==> config.mk <==
export PLATFORM = ihp-sg13g2
export DESIGN_NAME = tx_frame_engine_flat
export DESIGN_NICKNAME = d
export VERILOG_FILES = /design/src/rtl/tx_frame_engine_if.sv /design/src/rtl/tx_frame_engine.sv /design/src/flat_wrapper.sv
export SDC_FILE = /design/constraint.sdc
export NUM_CORES = 1
export LEC_CHECK = 0
export BUFFER_PORTS_ARGS = -buffer_cell sg13g2_buf_2
export CAP_MARGIN = 20
export CORE_MARGIN = 20
export CORE_UTILIZATION = 35
export DETAILED_ROUTE_END_ITERATION = 10
export PLACE_DENSITY = 0.6
export REMOVE_ABC_BUFFERS = 1
export SETUP_SLACK_MARGIN = 0.5
export SYNTH_ARGS = -nofsm -noshare
export SYNTH_HDL_FRONTEND = slang
export SYNTH_SLANG_ARGS = --single-unit
==> constraint.sdc <==
create_clock -name i_clk -period 4.5 [get_ports i_clk]
set_input_delay 0.225 -clock i_clk [delete_from_list [all_inputs] [get_ports i_clk]]
set_output_delay 0.225 -clock i_clk [all_outputs]
set_load 0.02 [all_outputs]
==> src/rtl/tx_frame_engine_if.sv <==
// ---------------------------------------------------------------------------
// tx_frame_engine_if
//   Bundles the load/configuration inputs and the serial/status outputs of
//   the asynchronous serial transmitter frame engine.
//
//   Signals (direction as seen by the engine, i.e. the slave modport):
//     i_load       in   one-cycle strobe offering i_load_data + configuration
//     i_load_data  in   character to send, LSB first            [DATA_W]
//     i_len        in   data bits per frame (clamped 5..DATA_W)  [4]
//     i_pen        in   parity enable
//     i_pmode      in   parity mode: 00 even, 01 odd, 10 mark, 11 space
//     i_stop2      in   1 = two stop bits, 0 = one
//     i_baud_div   in   clocks per bit (values below 2 act as 2) [BAUD_W]
//     i_clr_ovr    in   clears the sticky overrun flag
//     o_tx         out  serial line, idle high
//     o_txrdy      out  holding buffer empty, a load will be accepted
//     o_busy       out  frame in progress
//     o_done       out  one-cycle pulse at the end of each frame
//     o_ovr        out  sticky overrun flag
// ---------------------------------------------------------------------------
interface tx_frame_engine_if #(
    parameter int DATA_W = 8,
    parameter int BAUD_W = 16
);
    logic              i_load;
    logic [DATA_W-1:0] i_load_data;
    logic [3:0]        i_len;
    logic              i_pen;
    logic [1:0]        i_pmode;
    logic              i_stop2;
    logic [BAUD_W-1:0] i_baud_div;
    logic              i_clr_ovr;
    logic              o_tx;
    logic              o_txrdy;
    logic              o_busy;
    logic              o_done;
    logic              o_ovr;

    // Producer side: offers characters and configuration, watches status.
    modport master (
        output i_load, i_load_data, i_len, i_pen, i_pmode, i_stop2,
               i_baud_div, i_clr_ovr,
        input  o_tx, o_txrdy, o_busy, o_done, o_ovr
    );

    // Engine side.
    modport slave (
        input  i_load, i_load_data, i_len, i_pen, i_pmode, i_stop2,
               i_baud_div, i_clr_ovr,
        output o_tx, o_txrdy, o_busy, o_done, o_ovr
    );
endinterface

==> src/rtl/tx_frame_engine.sv <==
// ---------------------------------------------------------------------------
// tx_frame_engine
//   Asynchronous serial transmitter: start bit, 5..DATA_W data bits LSB
//   first, optional parity bit, one or two stop bits. Every bit lasts
//   exactly baud_div clocks. A one-entry holding buffer lets the next
//   character be queued while a frame is on the line, so consecutive frames
//   follow each other with no idle gap.
//
//   Ports:
//     i_clk    sole clock, rising edge
//     i_rst_n  asynchronous active-low reset
//     bus      tx_frame_engine_if.slave (load/config in, tx/status out)
//
//   All outputs come straight from flops.
// ---------------------------------------------------------------------------
module tx_frame_engine #(
    parameter int DATA_W = 8,
    parameter int BAUD_W = 16
) (
    input  logic             i_clk,
    input  logic             i_rst_n,
    tx_frame_engine_if.slave bus
);

    typedef enum logic [2:0] {
        ST_IDLE   = 3'd0,
        ST_START  = 3'd1,
        ST_DATA   = 3'd2,
        ST_PARITY = 3'd3,
        ST_STOP   = 3'd4
    } state_t;

    // Data length is limited to 5..DATA_W at capture time.
    function automatic logic [3:0] f_clamp_len(input logic [3:0] len);
        logic [3:0] v;
        if (len < 4'd5) begin
            v = 4'd5;
        end else if (int'(len) > DATA_W) begin
            v = 4'(DATA_W);
        end else begin
            v = len;
        end
        return v;
    endfunction

    // A bit time shorter than two clocks is stretched to two.
    function automatic logic [BAUD_W-1:0] f_clamp_div(input logic [BAUD_W-1:0] div);
        logic [BAUD_W-1:0] v;
        if (div < BAUD_W'(2'd2)) begin
            v = BAUD_W'(2'd2);
        end else begin
            v = div;
        end
        return v;
    endfunction

    // Parity over the low 'len' data bits only; mark/space ignore the data.
    function automatic logic f_parity(input logic [DATA_W-1:0] d,
                                      input logic [3:0]        len,
                                      input logic [1:0]        mode);
        logic x;
        logic p;
        x = 1'b0;
        for (int i = 0; i < DATA_W; i++) begin
            x = x ^ (d[i] & (i < int'(len)));
        end
        case (mode)
            2'b00:   p = x;
            2'b01:   p = ~x;
            2'b10:   p = 1'b1;
            2'b11:   p = 1'b0;
            default: p = x;
        endcase
        return p;
    endfunction

    // Holding buffer (parity is resolved at capture, so pmode need not be kept)
    logic [DATA_W-1:0] r_buf_data;
    logic [3:0]        r_buf_len;
    logic              r_buf_pen;
    logic              r_buf_stop2;
    logic              r_buf_par;
    logic [BAUD_W-1:0] r_buf_div;

    // Frame in progress
    state_t            r_state;
    logic [DATA_W-1:0] r_shift;
    logic [3:0]        r_len;
    logic              r_pen;
    logic              r_stop2;
    logic              r_par;
    logic [BAUD_W-1:0] r_div;
    logic [BAUD_W-1:0] r_cnt;
    logic [3:0]        r_bit_cnt;
    logic              r_stop_cnt;

    // Registered outputs
    logic              r_tx;
    logic              r_txrdy;
    logic              r_busy;
    logic              r_done;
    logic              r_ovr;

    logic              w_buf_full;
    logic              w_bit_end;
    logic              w_frame_end;
    logic              w_take;
    logic              w_accept;
    logic              w_overrun;
    logic [3:0]        w_len_clamped;
    logic [BAUD_W-1:0] w_reload;

    // txrdy is the exact complement of buffer occupancy.
    assign w_buf_full    = ~r_txrdy;
    assign w_bit_end     = (r_cnt == {BAUD_W{1'b0}});
    assign w_frame_end   = (r_state == ST_STOP) && w_bit_end && !r_stop_cnt;
    // The buffer drains either from idle or on the very edge the last stop
    // bit ends, which is what makes back-to-back frames gapless.
    assign w_take        = w_buf_full && ((r_state == ST_IDLE) || w_frame_end);
    // On a drain edge txrdy is still low, so a load there is an overrun.
    assign w_accept      = bus.i_load && r_txrdy;
    assign w_overrun     = bus.i_load && !r_txrdy;
    assign w_len_clamped = f_clamp_len(bus.i_len);
    assign w_reload      = r_div - BAUD_W'(1'b1);

    assign bus.o_tx    = r_tx;
    assign bus.o_txrdy = r_txrdy;
    assign bus.o_busy  = r_busy;
    assign bus.o_done  = r_done;
    assign bus.o_ovr   = r_ovr;

    // Holding buffer capture, txrdy handshake and sticky overrun flag.
    always_ff @(posedge i_clk or negedge i_rst_n) begin
        if (!i_rst_n) begin
            r_txrdy     <= 1'b1;
            r_ovr       <= 1'b0;
            r_buf_data  <= {DATA_W{1'b0}};
            r_buf_len   <= 4'd0;
            r_buf_pen   <= 1'b0;
            r_buf_stop2 <= 1'b0;
            r_buf_par   <= 1'b0;
            r_buf_div   <= {BAUD_W{1'b0}};
        end else begin
            if (w_accept) begin
                r_buf_data  <= bus.i_load_data;
                r_buf_len   <= w_len_clamped;
                r_buf_pen   <= bus.i_pen;
                r_buf_stop2 <= bus.i_stop2;
                r_buf_par   <= f_parity(bus.i_load_data, w_len_clamped, bus.i_pmode);
                r_buf_div   <= f_clamp_div(bus.i_baud_div);
                r_txrdy     <= 1'b0;
            end else if (w_take) begin
                r_txrdy     <= 1'b1;
            end else begin
                r_txrdy     <= r_txrdy;
            end

            // Setting wins over clearing on the same edge.
            if (w_overrun) begin
                r_ovr <= 1'b1;
            end else if (bus.i_clr_ovr) begin
                r_ovr <= 1'b0;
            end else begin
                r_ovr <= r_ovr;
            end
        end
    end

    // Frame sequencer: bit timing, shifting, parity/stop insertion, status.
    always_ff @(posedge i_clk or negedge i_rst_n) begin
        if (!i_rst_n) begin
            r_state    <= ST_IDLE;
            r_tx       <= 1'b1;
            r_busy     <= 1'b0;
            r_done     <= 1'b0;
            r_shift    <= {DATA_W{1'b0}};
            r_len      <= 4'd0;
            r_pen      <= 1'b0;
            r_stop2    <= 1'b0;
            r_par      <= 1'b0;
            r_div      <= {BAUD_W{1'b0}};
            r_cnt      <= {BAUD_W{1'b0}};
            r_bit_cnt  <= 4'd0;
            r_stop_cnt <= 1'b0;
        end else begin
            r_done <= w_frame_end;
            if (w_take) begin
                // Snapshot the buffer so later input changes cannot disturb
                // this frame; start bit goes out immediately.
                r_state    <= ST_START;
                r_tx       <= 1'b0;
                r_busy     <= 1'b1;
                r_shift    <= r_buf_data;
                r_len      <= r_buf_len;
                r_pen      <= r_buf_pen;
                r_stop2    <= r_buf_stop2;
                r_par      <= r_buf_par;
                r_div      <= r_buf_div;
                r_cnt      <= r_buf_div - BAUD_W'(1'b1);
                r_bit_cnt  <= 4'd0;
                r_stop_cnt <= 1'b0;
            end else begin
                case (r_state)
                    ST_IDLE: begin
                        r_tx   <= 1'b1;
                        r_busy <= 1'b0;
                    end
                    ST_START: begin
                        if (w_bit_end) begin
                            r_state   <= ST_DATA;
                            r_tx      <= r_shift[0];
                            r_shift   <= {1'b0, r_shift[DATA_W-1:1]};
                            r_bit_cnt <= r_len - 4'd1;
                            r_cnt     <= w_reload;
                        end else begin
                            r_cnt <= r_cnt - BAUD_W'(1'b1);
                        end
                    end
                    ST_DATA: begin
                        if (w_bit_end) begin
                            r_cnt <= w_reload;
                            // r_bit_cnt counts data bits still to send after
                            // the one currently on the line.
                            if (r_bit_cnt != 4'd0) begin
                                r_tx      <= r_shift[0];
                                r_shift   <= {1'b0, r_shift[DATA_W-1:1]};
                                r_bit_cnt <= r_bit_cnt - 4'd1;
                            end else if (r_pen) begin
                                r_state <= ST_PARITY;
                                r_tx    <= r_par;
                            end else begin
                                r_state    <= ST_STOP;
                                r_tx       <= 1'b1;
                                r_stop_cnt <= r_stop2;
                            end
                        end else begin
                            r_cnt <= r_cnt - BAUD_W'(1'b1);
                        end
                    end
                    ST_PARITY: begin
                        if (w_bit_end) begin
                            r_state    <= ST_STOP;
                            r_tx       <= 1'b1;
                            r_stop_cnt <= r_stop2;
                            r_cnt      <= w_reload;
                        end else begin
                            r_cnt <= r_cnt - BAUD_W'(1'b1);
                        end
                    end
                    ST_STOP: begin
                        if (w_bit_end) begin
                            // r_stop_cnt set means a second stop bit follows.
                            if (r_stop_cnt) begin
                                r_stop_cnt <= 1'b0;
                                r_cnt      <= w_reload;
                            end else begin
                                r_state <= ST_IDLE;
                                r_tx    <= 1'b1;
                                r_busy  <= 1'b0;
                            end
                        end else begin
                            r_cnt <= r_cnt - BAUD_W'(1'b1);
                        end
                    end
                    default: begin
                        r_state <= ST_IDLE;
                        r_tx    <= 1'b1;
                        r_busy  <= 1'b0;
                    end
                endcase
            end
        end
    end

endmodule

==> src/flat_wrapper.sv <==
// flat-port wrapper written by rule: the top's interface ports become plain ports
module tx_frame_engine_flat 
#(
    parameter int DATA_W = 8,
    parameter int BAUD_W = 16
)
  (i_clk, i_rst_n, bus_i_load, bus_i_load_data, bus_i_len, bus_i_pen, bus_i_pmode, bus_i_stop2, bus_i_baud_div, bus_i_clr_ovr, bus_o_tx, bus_o_txrdy, bus_o_busy, bus_o_done, bus_o_ovr);
  tx_frame_engine_if #(.DATA_W(DATA_W), .BAUD_W(BAUD_W)) bus_i ();
  input  logic i_clk;
  input  logic i_rst_n;
  input wire logic [$bits(bus_i.i_load)-1:0] bus_i_load;
  input wire logic [$bits(bus_i.i_load_data)-1:0] bus_i_load_data;
  input wire logic [$bits(bus_i.i_len)-1:0] bus_i_len;
  input wire logic [$bits(bus_i.i_pen)-1:0] bus_i_pen;
  input wire logic [$bits(bus_i.i_pmode)-1:0] bus_i_pmode;
  input wire logic [$bits(bus_i.i_stop2)-1:0] bus_i_stop2;
  input wire logic [$bits(bus_i.i_baud_div)-1:0] bus_i_baud_div;
  input wire logic [$bits(bus_i.i_clr_ovr)-1:0] bus_i_clr_ovr;
  output wire logic [$bits(bus_i.o_tx)-1:0] bus_o_tx;
  output wire logic [$bits(bus_i.o_txrdy)-1:0] bus_o_txrdy;
  output wire logic [$bits(bus_i.o_busy)-1:0] bus_o_busy;
  output wire logic [$bits(bus_i.o_done)-1:0] bus_o_done;
  output wire logic [$bits(bus_i.o_ovr)-1:0] bus_o_ovr;
  assign bus_i.i_load = bus_i_load;
  assign bus_i.i_load_data = bus_i_load_data;
  assign bus_i.i_len = bus_i_len;
  assign bus_i.i_pen = bus_i_pen;
  assign bus_i.i_pmode = bus_i_pmode;
  assign bus_i.i_stop2 = bus_i_stop2;
  assign bus_i.i_baud_div = bus_i_baud_div;
  assign bus_i.i_clr_ovr = bus_i_clr_ovr;
  assign bus_o_tx = bus_i.o_tx;
  assign bus_o_txrdy = bus_i.o_txrdy;
  assign bus_o_busy = bus_i.o_busy;
  assign bus_o_done = bus_i.o_done;
  assign bus_o_ovr = bus_i.o_ovr;
  tx_frame_engine #(.DATA_W(DATA_W), .BAUD_W(BAUD_W)) u_core (.i_clk(i_clk), .i_rst_n(i_rst_n), .bus(bus_i));
endmodule
==> run summary <==
Finish
* **most common library cell in the layout ignoring fill and taps** dfrbpq_1
* **layout cell share with drive strength beyond 1** 11.52%
* **net count of the finished layout** 632
* **layout-stage area growth over the synthesis result** 12.75%
* **ant diodes** 0
* **most frequent cells in the layout** dfrbpq_1 (91), o21ai_1 (63), nand2_1 (48)
* **final design instance area without fill** 10120 um2

Floorplanning
* **die boundary height** 200.2 um
* **starting density of the core** 36.25%
* **die area** 40070 um2
* **Top Ports** 41
* **die width** 200.2 um
* **area of the core region** 24770 um2
* **number of well-tap cells placed** 0
* **site row count** 41

Setup path
* **worst path cell trace** nor4_2 -> nand3_1 -> buf_1 -> nor3_2 -> o21ai_1 -> a221oi_1 -> buf_1 -> nand4_1 -> xnor2_1 -> o21ai_1
* **WP buf/inv** 2
* **category of the most critical setup path** flip-flop to flip-flop
* **cell count along the critical path** 10
* **CP Capture Type** flip-flop
* **max incr delay on CP** 0.38 ns
* **slowest cell on the critical path** a221oi_1
* **Startpoint Class** flip-flop
* **CP required** 4.68 ns
* **maximum fanout along the worst path** 7
* **kind of cell adding the most delay to the critical path** simple AND/OR/NAND/NOR gates
* **Worst Reg2Reg Path Length in Cells** 10
* **data arrival time of the critical path** 2.43 ns

Detailed routing
* **via total after detailed routing** 3903
* **number of design rule violations left after detail routing** 0
* **via density per instance** 6.516
* **routed length per placed instance** 26.94 um
* **final wirelength** 16140 um
* **Metal2 Routed Length** 7865 um
* **Initial DRC Count** 144
* **final antenna-violating net count** 0
* **total length of routed Metal4 wires** 311 um
* **Max Used Layer** Metal4
* **Routed Metal3 length** 7959 um
* **DR pass1 iterations** 4

CTS
* **hold-fix buffers at CTS** 0
* **clock-pin transition on the worst setup and hold timing paths** 0.03 ns
* **number of H-tree branching levels** 4
* **CTS tree** built
* **cells resized by post-CTS repair** 0
* **number of buffers inserted to repair setup after CTS** 0
* **cell chosen for the clock root** buf_8
* **clock sinks** 91
* **number of buffers on the longest clock path** 2
* **Worst-Skew Late Latency** 0.31 ns
* **clock buffer count from CTS** 17

Placed design
* **total placed instance area** 9348 um2
* **post-detail-place hpwl** 12540 um
* **Port Buffer Count** 40
* **Placer Congestion** 0.5131

STA
* **unrepaired setup endpoints after global routing** false
* **transition at the pin with the smallest max-transition slack** 0.4073 ns
* **# setup viols final** 0
* **final slew viol count** 0
* **final critical-path share of the clock period** 50.08%
* **fin crit period** 2.254 ns
* **pins over their fanout limit** 1
* **Clock Skews** 0.01641 ns
* **final total negative setup slack** 0 ns
* **number of endpoints with negative hold slack in the final report** 0
* **Max Freq** 0.4437 GHz
* **Max transition margin** 83.76%

Global route
* **via count of the first global-routing pass** 4093
* **grt ovf** 0
* **initial antenna violation count** 0
* **gr usage total** 5.555%
* **global-route wire length before repair** 25520 um
* **pin count of the biggest net entering global routing** 17

Synth
* **mean instance size in the synthesized netlist** 17.10 um2
* **Yosys top cell by area** dfrbpq_1
* **Synth Cell Area** 8979 um2
* **warning count from the yosys run** 1
* **synthesized instance count** 525
* **number of distinct standard cells referenced by the synthesized netlist** 34
* **sequential area share after synthesis** 49.65%
* **top-area cell type share of the netlist area** 49.65%
* **Area contributors post-synth** dfrbpq_1 (50%), mux2_1 (9.1%), o21ai_1 (6.4%), nand2_1 (3.9%), a21oi_1 (3.2%)
* **number of synthesized register bits** 91

Outcome
* **result of the run** finished with violations
* **failing checks** fanout limit

Hold path
* **number of cells on the worst hold path** 3
* **type of the most critical hold path** primary input to flip-flop

Flow run
* **Max Cap Violations** 0

Power and ir drop
* **highest ir drop seen on vdd** 5.084 mV
* **LEAKAGE** 966.5 nW
* **pwr/cell area** 366.7 nW/um2

## flip-flops by register name, indices dropped and copies added, names as in the netlist, 3 cells and up
register / cells
u_core.r_bit_cnt: 4
u_core.r_buf_data: 8
u_core.r_buf_div: 16
u_core.r_buf_len: 4
u_core.r_cnt: 16
u_core.r_div: 16
u_core.r_len: 4
u_core.r_shift: 8
u_core.r_state: 3
## worst min-delay path, cell delays in order
cell and delay, ns:
buf_2 0.07, inv_1 0.03, a22oi_1 0.04
## layer usage
layer   up-vias  GRT usage (%)
Metal5        -              0
Metal4        0              0
Metal3       59          9.881
Metal2     1781          12.60
Metal1     2063              -
## cell type report
class / instances / area (um2)
inverter: 20 / 110.7
multi-input combinational: 379 / 4075
timing repair buffer: 87 / 704.0
sequential: 91 / 4458
fill: 1560 / 14650
clock inverter: 5 / 27.22
clock buffer: 17 / 749.3
## stage by stage
step | hold WS (ns) | setup WS (ns) | power [mW] | util, % | std cells
after floorplan | 0.2624 | 2.227 | 2.615 | - | 490
after global placement | 0.2758 | 2.397 | 2.915 | 37.74 | 577
after detailed placement | 0.2755 | 2.283 | 2.930 | 37.74 | 577
after CTS | 0.07860 | 2.285 | 3.725 | 40.87 | 599
after global routing | 0.06326 | 2.096 | 3.922 | 40.87 | 599
final | 0.1044 | 2.246 | 3.712 | 40.87 | 599
## cells by family after synthesis
family	synth area share [%]
DFF	49.65
and+or+nand+nor	18.15
buffers and inverters	4.971
xor gates and xnor gates	3.557
AOI/OAI and AO/OA	14.58
muxes	9.093
## worst paths after layout
path                       slack, ns                          from                          endpoint
min in group asynchronous       0.14                       i_rst_n  u_core.r_buf_data[4]$_DFFE_PN0P_
min reg2reg                     0.28  u_core.r_buf_par$_DFFE_PN0P_      u_core.r_buf_par$_DFFE_PN0P_
max reg2reg                     2.25   u_core.r_cnt[9]$_DFFE_PN0P_      u_core.r_cnt[14]$_DFFE_PN0P_
max in group asynchronous       3.27                       i_rst_n       u_core.r_cnt[1]$_DFFE_PN0P_
min                             0.10             bus_i_baud_div[1]   u_core.r_buf_div[1]$_DFFE_PN0P_
max                             2.25   u_core.r_cnt[9]$_DFFE_PN0P_      u_core.r_cnt[14]$_DFFE_PN0P_
## cell usage after synthesis (all sizes together)
cell and number:
xnor2 16, a21oi 32, nor2 35, and3 2
nand4 6, nor3 15, or2 2, nor4 11
buf 35, xor2 6, nand3 18, a22oi 18
nand2b 14, mux2 45, o21ai 63, a21o 13
or3 3, nand2 51, and4 2, a221oi 6
or4 3, inv 20, nand3b 1, nor2b 11
dfrbpq 91, and2 6
## power breakdown
part	total, mW	switching [mW]	internal (mW)
clock network	0.783	0.247	0.535
registers	1.81	0.189	1.62
logic	1.12	0.607	0.511
(Power assumes the default switching activity.)
